<file path="config.mk">
export PLATFORM = ihp-sg13g2
export DESIGN_NAME = spi_rx_frontend_flat
export DESIGN_NICKNAME = d
export VERILOG_FILES = /design/src/rtl/spi_rx_frontend_if.sv /design/src/rtl/spi_rx_frontend.sv /design/src/flat_wrapper.sv
export SDC_FILE = /design/constraint.sdc
export NUM_CORES = 1
export LEC_CHECK = 0
export BUFFER_PORTS_ARGS = -buffer_cell sg13g2_buf_2
export CAP_MARGIN = 10
export CELL_PAD_IN_SITES_DETAIL_PLACEMENT = 0
export CELL_PAD_IN_SITES_GLOBAL_PLACEMENT = 1
export CORE_MARGIN = 20
export CORE_UTILIZATION = 30
export DETAILED_ROUTE_END_ITERATION = 7
export GPL_TIMING_DRIVEN = 0
export PLACE_DENSITY_LB_ADDON = 0.1
export SLEW_MARGIN = 10
export SYNTH_ARGS = -nofsm -noshare
export SYNTH_HDL_FRONTEND = slang
export SYNTH_SLANG_ARGS = --single-unit
</file>
<file path="constraint.sdc">
create_clock -name CLK -period 0.8 [get_ports CLK]
set_input_delay 0.08 -clock CLK [delete_from_list [all_inputs] [get_ports CLK]]
set_output_delay 0.08 -clock CLK [all_outputs]
set_load 0.01 [all_outputs]
</file>
<file path="src/rtl/spi_rx_frontend_if.sv">
// Signal bundle between the SPI receive front-end, the SPI pins, the external shifter and the downstream consumer.
interface spi_rx_frontend_if #(
  parameter int WIDTH = 8
);
  logic             SCK;
  logic             SS_N;
  logic             SDI;
  logic             D;
  logic             CE;
  logic [WIDTH-1:0] Q_IN;
  logic [WIDTH-1:0] DATA;
  logic             VALID;
  logic             READY;
  logic             OVERRUN;
  logic             OVR_CLR;
  logic             BUSY;

  modport slave (
    input  SCK, SS_N, SDI, Q_IN, READY, OVR_CLR,
    output D, CE, DATA, VALID, OVERRUN, BUSY
  );

  modport master (
    output SCK, SS_N, SDI, Q_IN, READY, OVR_CLR,
    input  D, CE, DATA, VALID, OVERRUN, BUSY
  );
endinterface

</file>
<file path="src/rtl/spi_rx_frontend.sv">
// SPI receive front-end: pin synchronisers, SCK edge detect, shifter strobe, bit counting and word hand-off.
// Define SPI_RX_FALLING_EDGE_EN to sample on the falling SCK edge instead of the rising edge.
module spi_rx_frontend #(
  parameter int WIDTH       = 8,
  parameter int SYNC_STAGES = 2
) (
  input logic              CLK,
  input logic              RSTN,
  spi_rx_frontend_if.slave bus
);

  localparam int CW = $clog2(WIDTH) + 1;

`ifdef SPI_RX_FALLING_EDGE_EN
  localparam logic SCK_RST = 1'b1;
`else
  localparam logic SCK_RST = 1'b0;
`endif

  logic [SYNC_STAGES-1:0] sck_sync_q, sck_sync_d;
  logic [SYNC_STAGES-1:0] ss_sync_q, ss_sync_d;
  logic [SYNC_STAGES-1:0] sdi_sync_q, sdi_sync_d;
  logic                   sck_prev_q, sck_prev_d;
  logic                   ce_q, ce_d;
  logic                   d_q, d_d;
  logic [CW-1:0]          cnt_q, cnt_d;
  logic                   pend_q, pend_d;
  logic [WIDTH-1:0]       data_q, data_d;
  logic                   valid_q, valid_d;
  logic                   ovr_q, ovr_d;

  logic sck_sync;
  logic ss_sync;
  logic sdi_sync;
  logic samp_edge;

  assign sck_sync = sck_sync_q[SYNC_STAGES-1];
  assign ss_sync  = ss_sync_q[SYNC_STAGES-1];
  assign sdi_sync = sdi_sync_q[SYNC_STAGES-1];

  // A deasserting select in the same cycle as the edge suppresses the strobe.
`ifdef SPI_RX_FALLING_EDGE_EN
  assign samp_edge = !sck_sync && sck_prev_q && !ss_sync;
`else
  assign samp_edge = sck_sync && !sck_prev_q && !ss_sync;
`endif

  always_comb begin
    sck_sync_d = {sck_sync_q[SYNC_STAGES-2:0], bus.SCK};
    ss_sync_d  = {ss_sync_q[SYNC_STAGES-2:0], bus.SS_N};
    sdi_sync_d = {sdi_sync_q[SYNC_STAGES-2:0], bus.SDI};
    sck_prev_d = sck_sync;
    ce_d       = samp_edge;
    d_d        = samp_edge ? sdi_sync : d_q;
  end

  // A word completed by the last strobe still gets captured even if select rises meanwhile.
  always_comb begin
    cnt_d  = cnt_q;
    pend_d = 1'b0;
    if (ce_q) begin
      if (cnt_q == CW'(WIDTH - 1)) begin
        cnt_d  = '0;
        pend_d = 1'b1;
      end else begin
        cnt_d = cnt_q + 1'b1;
      end
    end
    if (ss_sync) begin
      cnt_d = '0;
    end
  end

  always_comb begin
    data_d  = data_q;
    valid_d = valid_q;
    ovr_d   = ovr_q;
    if (bus.OVR_CLR) begin
      ovr_d = 1'b0;
    end
    if (pend_q) begin
      if (!valid_q || bus.READY) begin
        data_d  = bus.Q_IN;
        valid_d = 1'b1;
      end else begin
        ovr_d = 1'b1;
      end
    end else if (valid_q && bus.READY) begin
      valid_d = 1'b0;
    end
  end

  always_ff @(posedge CLK or negedge RSTN) begin
    if (!RSTN) begin
      sck_sync_q <= {SYNC_STAGES{SCK_RST}};
      ss_sync_q  <= {SYNC_STAGES{1'b1}};
      sdi_sync_q <= '0;
      sck_prev_q <= SCK_RST;
      ce_q       <= 1'b0;
      d_q        <= 1'b0;
      cnt_q      <= '0;
      pend_q     <= 1'b0;
      data_q     <= '0;
      valid_q    <= 1'b0;
      ovr_q      <= 1'b0;
    end else begin
      sck_sync_q <= sck_sync_d;
      ss_sync_q  <= ss_sync_d;
      sdi_sync_q <= sdi_sync_d;
      sck_prev_q <= sck_prev_d;
      ce_q       <= ce_d;
      d_q        <= d_d;
      cnt_q      <= cnt_d;
      pend_q     <= pend_d;
      data_q     <= data_d;
      valid_q    <= valid_d;
      ovr_q      <= ovr_d;
    end
  end

  assign bus.D       = d_q;
  assign bus.CE      = ce_q;
  assign bus.DATA    = data_q;
  assign bus.VALID   = valid_q;
  assign bus.OVERRUN = ovr_q;
  assign bus.BUSY    = !ss_sync;

endmodule
</file>
<file path="src/flat_wrapper.sv">
// flat-port wrapper written by rule: the top's interface ports become plain ports
module spi_rx_frontend_flat 
#(
  parameter int WIDTH       = 8,
  parameter int SYNC_STAGES = 2
)
  (CLK, RSTN, bus_SCK, bus_SS_N, bus_SDI, bus_Q_IN, bus_READY, bus_OVR_CLR, bus_D, bus_CE, bus_DATA, bus_VALID, bus_OVERRUN, bus_BUSY);
  spi_rx_frontend_if #(.WIDTH(WIDTH)) bus_i ();
  input logic CLK;
  input logic RSTN;
  input wire logic [$bits(bus_i.SCK)-1:0] bus_SCK;
  input wire logic [$bits(bus_i.SS_N)-1:0] bus_SS_N;
  input wire logic [$bits(bus_i.SDI)-1:0] bus_SDI;
  input wire logic [$bits(bus_i.Q_IN)-1:0] bus_Q_IN;
  input wire logic [$bits(bus_i.READY)-1:0] bus_READY;
  input wire logic [$bits(bus_i.OVR_CLR)-1:0] bus_OVR_CLR;
  output wire logic [$bits(bus_i.D)-1:0] bus_D;
  output wire logic [$bits(bus_i.CE)-1:0] bus_CE;
  output wire logic [$bits(bus_i.DATA)-1:0] bus_DATA;
  output wire logic [$bits(bus_i.VALID)-1:0] bus_VALID;
  output wire logic [$bits(bus_i.OVERRUN)-1:0] bus_OVERRUN;
  output wire logic [$bits(bus_i.BUSY)-1:0] bus_BUSY;
  assign bus_i.SCK = bus_SCK;
  assign bus_i.SS_N = bus_SS_N;
  assign bus_i.SDI = bus_SDI;
  assign bus_i.Q_IN = bus_Q_IN;
  assign bus_i.READY = bus_READY;
  assign bus_i.OVR_CLR = bus_OVR_CLR;
  assign bus_D = bus_i.D;
  assign bus_CE = bus_i.CE;
  assign bus_DATA = bus_i.DATA;
  assign bus_VALID = bus_i.VALID;
  assign bus_OVERRUN = bus_i.OVERRUN;
  assign bus_BUSY = bus_i.BUSY;
  spi_rx_frontend #(.WIDTH(WIDTH), .SYNC_STAGES(SYNC_STAGES)) u_core (.CLK(CLK), .RSTN(RSTN), .bus(bus_i));
endmodule
</file>
==> results.yml, run 1 <==
synthesis:
  syn_nets: 68
  synthMostInstantiatedCell: "dfrbpq_1"
  syn_avg_cell_area_sq_um: 29.00
  yosys-top-cells-count: "dfrbpq_1, mux2_1, and2_1, inv_1"
  yosys-top-cells-area: "dfrbpq_1, mux2_1, xnor2_1"
  seq_area_frac_synth: 0.7651
  syn_inst: 53
  synth_cell_types: 15
  synthFlopType: "dfrbpq_1"
  synth.cell_area_sq_mm: 0.001537
  yosysTopAreaCell: "dfrbpq_1"
  synth_seq_cells: 24
  yosysTopAreaCellShare: 0.7651
  yosys_warnings: 1
routing:
  totalWireLength_um: 2322
  firstDrtPassIters: 3
  vias: 465
  antenna_left: 0
  routedWlPerCell_um: 25.52
  drc: 0
  drt_first_iter_violations: 5
  viasPerCell: 5.110
critical_path:
  path_class: "reg2reg"
  worstSetupStartpointType: "flip-flop"
  end_kind: "flip-flop"
  cp_max_fo: 8
  required_ns: 0.87
  arrival_ns: 0.76
placement:
  gp_congestion: 0.4969
  dp_cells: 83
  io_buffer_count: 27
  place.detailed.hpwl_um: 1864
job:
  max_cap_viol_count: 0
clock_tree:
  cts_sinks: 24
  cts_resized: 0
  ctsHoldBuffers: 3
  numCtsBuffers: 5
  cts_buffer_depth: 2
  cts_max_level: 2
  worstSkewPairLatency_ns: 0.19
  clk_pin_slew_ns: 0.04
  cts_tree: "done"
  cts_setup_buffers: 0
  clockRootBuffer: "buf_4"
finish:
  syn2layout_area_growth_pct: 25.27
  fin_cells: 91
  diodes: 0
  fillerInstances: 300
  final_util: 0.3983
  drive_gt1_frac: 0.3736
  seqCellArea_sq_mm: 0.001176
  multiInputGateArea_sq_um: 344.7
  nets: 108
timing:
  fin_crit_sh: 0.8575
  timing.slew.headroom: 0.9114
  whs_ns: 0.07103
  final_max_slew_viol_count: 0
  timing.fmax_mhz: 1458
  finalSetupTns_ns: 0
  worstMarginPinSlew_ns: 0.2222
  fin_crit_ns: 0.6860
  setup_viol_count_final: 0
  finalHoldViolations: 0
  drv_fanout: 0
  rsz0062_at_grt: "false"
  finClkSkew_ns: 0.001496
pwr:
  total_leakage_power_nw: 193.5
  power.switching_mw: 0.2698
  p_clk_frac: 0.210
  comb_power_share: 0.034
  vdd_ir_drop_max_mv: 8.315
  total_power_mw: 2.186
  powerDensity_mw_per_mm2: 1135
  swShare: 0.1234
  intPower_mw: 1.916
  seqPwrFrac: 0.756
global_routing:
  grt_pass1_vias: 526
  globalRoute.totalOverflow: 0
  grt_max_degree: 9
  grt.total_usage: 0.02914
  antenna_found_initial: 0
  grt_pass1_wl_um: 3600
floorplan:
  dieHeight_um: 111.6
  ios: 28
  taps: 0
  die_area_sq_mm: 0.01245
  die_w_um: 111.6
  start_util: 0.3179
  core_area_sq_mm: 0.004834
  placementRows: 18
run_status:
  outcome: "finished, final reports clean"
min_path:
  holdCritPathClass: "in2async"
flip-flops by register name, summed over array words and instances, names as in the netlist:
signal              flops
u_core.bus.VALID        1
u_core.bus.OVERRUN      1
u_core.bus.DATA         8
u_core.sck_sync_q       2
u_core.sck_prev_q       1
u_core.bus.CE           1
u_core.pend_q           1
u_core.ss_sync_q        2
u_core.sdi_sync_q       2
u_core.cnt_q            4
u_core.bus.D            1
per-layer routing:
layer,routed length [um],track usage,up-vias
Metal1,-,-,276
Metal2,1298,0.06959,189
Metal3,1023,0.04945,0
Metal4,0,0,0
Metal5,0,0,-
per-stage QoR:
step,cell area [sq um],worst slack [ns]
2_1_floorplan,1537,0.1441
3_3_place_gp,1782,0.1043
3_5_place_dp,1804,-0.01569
4_1_cts,1925,0.09694
5_1_grt,1925,0.06095
6_report,1925,0.1140
cell usage in the layout, fill, tap and decap left out:
cell type      count
mux2_1             9
dlygate4sd3_1      3
buf_2             27
nor2_1             1
nand4_1            1
nand2_2            1
buf_1              3
xor2_1             1
nand2b_2           1
o21ai_1            1
nand3_1            1
inv_1              3
xnor2_1            2
dfrbpq_1          24
and3_1             2
and2_1             3
buf_4              5
nand2_1            2
nand2b_1           1
critical path, stage by stage, from the launching register on:
cell and delay, ns:
dfrbpq_1 0.19, nand2b_2 0.05, nand2_2 0.16, mux2_1 0.17
cells by family (layout without fill, tap and decap cells):
family                 count (synthesis)  count (layout)  share of synthesized area
flip-flops                            24              24                     0.7651
AND/OR/NAND/NOR                       13              13                    0.08383
multiplexers                           9               9                     0.1063
XOR/XNOR                               3               3                    0.02834
buffers and inverters                  3              41                    0.01063
AO/OA/AOI/OAI                          1               1                   0.005903
layout make-up:
class	instances	area share
inverters	3	0.008483
multi-input cells	26	0.1791
flip-flops and latches	24	0.6107
repair buffers	33	0.1640
clock buffers	5	0.03770
power groups by stage:
stage                     clock network [mW]  logic, mW  registers, mW
final                                  0.459     0.0749           1.65
after global routing                   0.528     0.0834           1.65
after CTS                              0.486     0.0777           1.65
after floorplan                            0     0.0134           1.67
after detailed placement                   0     0.0683           1.67
after global placement                     0     0.0651           1.67
path summary, 6_finish.rpt:
check / startpoint / end / slack (ns) / cells past startpoint
max in group asynchronous: RSTN / u_core.sdi_sync_q[0] / 0.20 / 3
min reg2reg: u_core.ss_sync_q[0] / u_core.ss_sync_q[1] / 0.20 / 0
max: u_core.bus.VALID / u_core.bus.DATA[4] / 0.11 / 3
min: RSTN / u_core.pend_q / 0.07 / 1
max reg2reg: u_core.bus.VALID / u_core.bus.DATA[4] / 0.11 / 3
min in group CLK: bus_OVR_CLR / u_core.bus.OVERRUN / 0.08 / 3
Power figures use the tool's default switching activity.
==> inputs of run 2 (changes only) <==
PLACE_DENSITY_LB_ADDON = 0.12   (was 0.1)
==> run 2 against run 1 <==
- core utilization rose by 0.15 points
- sequential power barely moved
- flip-flop and latch count did not move
- non-clock buffer count rose by 1
- worst hold slack improved by 0.0034 ns
- fmax barely moved
- clock power rose by 4%
- critical endpoint is now u_core.bus.DATA[1]
- combinational power rose by 2%
- largest power group unchanged
- clock skew rose by 0.0021 ns
==> results.yml, run 2 (synthesized netlist as in run 1, its figures left out) <==
placement:
  gp_congestion: 0.4830
  dp_cells: 84
  place.detailed.hpwl_um: 1816
  io_buffer_count: 27
timing:
  fin_crit_sh: 0.8568
  rsz0062_at_grt: "false"
  finClkSkew_ns: 0.003581
  whs_ns: 0.07438
  timing.fmax_mhz: 1459
  setup_viol_count_final: 0
  final_max_slew_viol_count: 0
  worstMarginPinSlew_ns: 0.2301
  finalHoldViolations: 0
  finalSetupTns_ns: 0
  timing.slew.headroom: 0.9082
  fin_crit_ns: 0.6854
  drv_fanout: 0
routing:
  firstDrtPassIters: 2
  wl_metal3_um: 1061
  totalWireLength_um: 2385
  viasPerCell: 5.217
  drt_first_iter_violations: 6
  drc: 0
  vias: 480
  antenna_left: 0
  routed-wl-metal4_um: 0
  drt-metal2-wl_um: 1323
  routedWlPerCell_um: 25.92
min_path:
  hold_path.startpoint: "bus_Q_IN[0]"
  holdCritPathClass: "in2reg"
  holdPathEnd: "u_core.bus.DATA[0]"
  hold_depth: 2
floorplan:
  die_w_um: 111.6
  placementRows: 18
  start_util: 0.3179
  core_area_sq_mm: 0.004834
  dieHeight_um: 111.6
  ios: 28
  die_area_sq_mm: 0.01245
  taps: 0
pwr:
  seqPwrFrac: 0.749
  vdd_ir_drop_max_mv: 3.681
  total_power_mw: 2.205
  comb_power_share: 0.035
  powerDensity_mw_per_mm2: 1141
  swShare: 0.1307
  p_clk_frac: 0.216
  total_leakage_power_nw: 190.8
  intPower_mw: 1.916
  power.switching_mw: 0.2881
global_routing:
  grt.total_usage: 0.02964
  grt_max_degree: 9
  antenna_found_initial: 0
  grt_pass1_vias: 568
  globalRoute.totalOverflow: 0
  grt_pass1_wl_um: 3650
finish:
  nets: 109
  drive_gt1_frac: 0.3696
  final_util: 0.3998
  layout_commonest_cell: "buf_2"
  final_cell_mix: "buf_2, dfrbpq_1, mux2_1"
  syn2layout_area_growth_pct: 25.74
  largest_reg_flops: 8
  diodes: 0
  fin_cells: 92
critical_path:
  end_kind: "flip-flop"
  cp_max_fo: 8
  arrival_ns: 0.76
  r2r_setup_slack_ns: 0.11
  r2r_cells: 3
  r2r-start: "u_core.bus.VALID"
  required_ns: 0.88
  path_class: "reg2reg"
  worstSetupStartpointType: "flip-flop"
  timing.rr.end: "u_core.bus.DATA[1]"
clock_tree:
  worstSkewPairLatency_ns: 0.19
  clockRootBuffer: "buf_4"
  cts_buffer_depth: 2
  clk_pin_slew_ns: 0.04
  cts_sinks: 24
  cts_max_level: 2
  cts_tree: "done"
  numCtsBuffers: 5
job:
  max_cap_viol_count: 0
run_status:
  outcome: "finished, final reports clean"
==> run 2: cell types whose count changed in the layout (fill, tap and decap cells not counted), sizes merged <==
cell | previous run | this run
buf | 35 | 36
==> run 2: power by group through the flow <==
stage	sequential, mW	clock [mW]	combinational (mW)
after detailed placement	1.67	0	0.0698
final	1.65	0.477	0.0762
after global placement	1.67	0	0.0637
after CTS	1.65	0.502	0.0790
after floorplan	1.67	0	0.0134
after global routing	1.65	0.539	0.0833
==> run 2: area by class of cell <==
type | instances | area, sq um
flip-flops and latches | 24 | 1176
repair buffers | 34 | 323.0
multi-input cells | 26 | 344.7
fillers | 303 | 2901
inverters | 3 | 16.33
clock buffers | 5 | 72.58
==> run 2: worst max-delay path, stage by stage (launching register included) <==
cell,delay (ns)
dfrbpq_1,0.19
nand2b_2,0.05
nand2_2,0.16
mux2_1,0.17
==> run 2: layer usage <==
| metal | vias to the layer above | GRT usage | share of wire |
|---|---|---|---|
| Metal4 | 0 | 0 | 0 |
| Metal2 | 206 | 0.07349 | 0.55 |
| Metal5 | - | 0 | 0 |
| Metal3 | 0 | 0.04828 | 0.44 |
| Metal1 | 274 | - | - |
==> run 2: worst max path at each step <==
stage                                start                  end  slack, ns  cells after the start
after floorplan           u_core.bus.VALID   u_core.bus.DATA[0]       0.14                      3
after global placement           bus_READY   u_core.bus.DATA[4]       0.11                      4
after detailed placement              RSTN  u_core.ss_sync_q[0]       0.09                      3
after CTS                 u_core.bus.VALID   u_core.bus.DATA[5]        0.1                      3
after global routing      u_core.bus.VALID   u_core.bus.DATA[4]       0.05                      3
final                     u_core.bus.VALID   u_core.bus.DATA[1]       0.11                      3
==> run 2: through the flow <==
stage	cell area, sq um	setup WS [ns]
6_report	1932	0.1146
5_1_grt	1932	0.05151
4_1_cts	1932	0.09864
3_5_place_dp	1811	0.08891
3_3_place_gp	1782	0.1107
2_1_floorplan	1537	0.1441
==> run 2: what timing repair did <==
item / 4_1_cts / 5_1_grt
endpoints found under the hold margin: 3 / 0
setup buffers: 0 / 0
hold buffers: 3 / 0
gates resized for setup: 0 / 0
==> inputs of run 3 (changes only) <==
ABC_AREA = 1   (was default)
==> run 3 against run 2 <==
- area after synthesis increased by 4.5%
- wire length increased by 9.6%
- highest routed layer is now Metal4
- critical path depth increased by 3
- non-clock buffer count increased by 1
- clock power decreased by 1%
- critical endpoint is now u_core.bus.DATA[6]
- final area increased by 4.0%
- setup slack got worse by 0.017 ns
- critical path type unchanged
- flip-flop and latch count unchanged
- register-to-register slack got worse by 0.02 ns
- cell count increased by 32%
- clock-buffer cell count unchanged
==> results.yml, run 3 <==
routing:
  vias: 565
  routedWlPerCell_um: 21.61
  firstDrtPassIters: 4
  routed-wl-metal4_um: 10
  drt-metal2-wl_um: 1488
  drc: 0
  antenna_left: 0
  wl_metal3_um: 1117
  totalWireLength_um: 2615
  viasPerCell: 4.669
  drt_first_iter_violations: 18
finish:
  fillerInstances: 321
  largest_reg_flops: 8
  final_util: 0.4050
  finalInstanceArea_sq_mm: 0.002010
  final_cell_mix: "nand2_1, buf_2, dfrbpq_1"
  diodes: 0
  drive_gt1_frac: 0.3140
  syn2layout_area_growth_pct: 25.20
  fin_cells: 121
  layout_commonest_cell: "nand2_1"
  nets: 138
timing:
  finalHoldViolations: 0
  fin_crit_sh: 0.8785
  final_max_slew_viol_count: 0
  drv_fanout: 0
  setup_viol_count_final: 0
  fin_crit_ns: 0.7028
  worstMarginPinSlew_ns: 0.2390
  whs_ns: 0.04588
  finalSetupTns_ns: 0
  rsz0062_at_grt: "false"
  timing.slew.headroom: 0.9047
  fin_ws_ns: 0.09718
  finClkSkew_ns: 0.003157
  timing.fmax_mhz: 1423
floorplan:
  core_area_sq_mm: 0.004964
  die_area_sq_mm: 0.01281
  dieHeight_um: 113.2
  die_w_um: 113.2
  taps: 0
  placementRows: 18
  start_util: 0.3235
  ios: 28
critical_path:
  endpoint: "u_core.bus.DATA[6]"
  slowest_delay_ns: 0.20
  timing.rr.end: "u_core.bus.DATA[6]"
  end_kind: "flip-flop"
  startpoint: "u_core.bus.VALID"
  path_class: "reg2reg"
  r2r_setup_slack_ns: 0.1
  slowest_stage: "dfrbpq_1"
  r2r_cells: 6
  arrival_ns: 0.78
  cp_max_fo: 8
  worstSetupStartpointType: "flip-flop"
  required_ns: 0.88
  r2r-start: "u_core.bus.VALID"
  crit_chain: "nand2_2, nand2_2, buf_2, inv_4, nand2_1, nand2_1"
placement:
  gp_congestion: 0.5027
  dpl_worst_slack_ns: 0.009274
  dp_cells: 113
  dpl_cell_area_sq_mm: 0.001887
  io_buffer_count: 27
  place.detailed.hpwl_um: 2012
synthesis:
  yosysTopAreaCellShare: 0.7322
  synth_seq_cells: 24
  synth.cell_area_sq_mm: 0.001606
  yosys_warnings: 1
  syn_avg_cell_area_sq_um: 19.82
  synthMostInstantiatedCell: "nand2_1"
  synthFlopType: "dfrbpq_1"
  seq_area_frac_synth: 0.7322
  yosysTopAreaCell: "dfrbpq_1"
  yosys-top-cells-count: "nand2_1, dfrbpq_1, inv_1"
  yosys-top-cells-area: "dfrbpq_1, nand2_1, inv_1"
  syn_nets: 96
  synth_cell_types: 13
  syn_inst: 81
job:
  max_cap_viol_count: 0
run_status:
  outcome: "finished, final reports clean"
min_path:
  hold_depth: 3
  holdCritPathClass: "in2reg"
clock_tree:
  numCtsBuffers: 5
  clk_pin_slew_ns: 0.04
  cts_buffer_depth: 2
  cts_tree: "done"
  cts_setup_buffers: 0
  worstSkewPairLatency_ns: 0.19
  clockRootBuffer: "buf_4"
  cts_sinks: 24
  cts_max_level: 2
global_routing:
  grt_pass1_vias: 619
  grt_pass1_wl_um: 4089
  grt.total_usage: 0.03163
  antenna_found_initial: 0
  globalRoute.totalOverflow: 0
  grt_max_degree: 9
pwr:
  powerDensity_mw_per_mm2: 1090
  vdd_ir_drop_max_mv: 9.696
  total_leakage_power_nw: 192.0
  total_power_mw: 2.192
run 3: changes by cell type after synthesis, moves of 3 or more:
cell | previous run | this run
nor2_1 | 1 | 4
nand2_1 | 2 | 29
inv_1 | 3 | 9
mux2_1 | 9 | 0
and2_1 | 3 | 0
run 3: critical path: cells and delay by family (launching register included):
family / cells / cell delay [ns]
buf+inv: 2 / 0.20
flops: 1 / 0.20
simple gates: 4 / 0.20
run 3: cell families after synthesis:
kind of cell,Yosys count,share of synthesized area
AND/OR/NAND/NOR,41,0.1977
flip-flops,24,0.7322
buffers and inverters,11,0.04181
AO/OA/AOI/OAI,5,0.02825
run 3: cell type report:
cell class	instances	area, sq um	area share
clock buffer	5	72.58	0.03610
sequential	24	1176	0.5848
inverter	11	67.13	0.03339
multi-input combinational	46	362.9	0.1805
timing repair buffer	35	332.0	0.1652
run 3: repair_timing:
action	4_1_cts	5_1_grt
resized for setup	1	0
endpoints found under the setup margin	1	0
endpoints found under the hold margin	3	0
hold buffers	3	0
run 3: how the worst min path moves through the flow:
stage | from | endpoint | slack, ns
floorplan | bus_SCK | u_core.sck_sync_q[0] | 0.11
global placement | bus_SDI | u_core.sdi_sync_q[0] | 0.17
detailed placement | bus_SDI | u_core.sdi_sync_q[0] | 0.17
CTS | bus_Q_IN[7] | u_core.bus.DATA[7] | 0.04
global route | bus_Q_IN[2] | u_core.bus.DATA[2] | 0.04
finish | bus_Q_IN[7] | u_core.bus.DATA[7] | 0.05
run 3: metal layers:
layer   up-vias  share of wire  track usage
Metal3        4           0.43      0.04894
Metal4        0         0.0038            0
Metal1      346              -            -
Metal5        -              0            0
Metal2      215           0.57      0.08177
run 3: where the power goes:
part | internal, mW | switching, mW
logic | 0.0397 | 0.0343
clock network | 0.230 | 0.240
registers | 1.64 | 0.00945
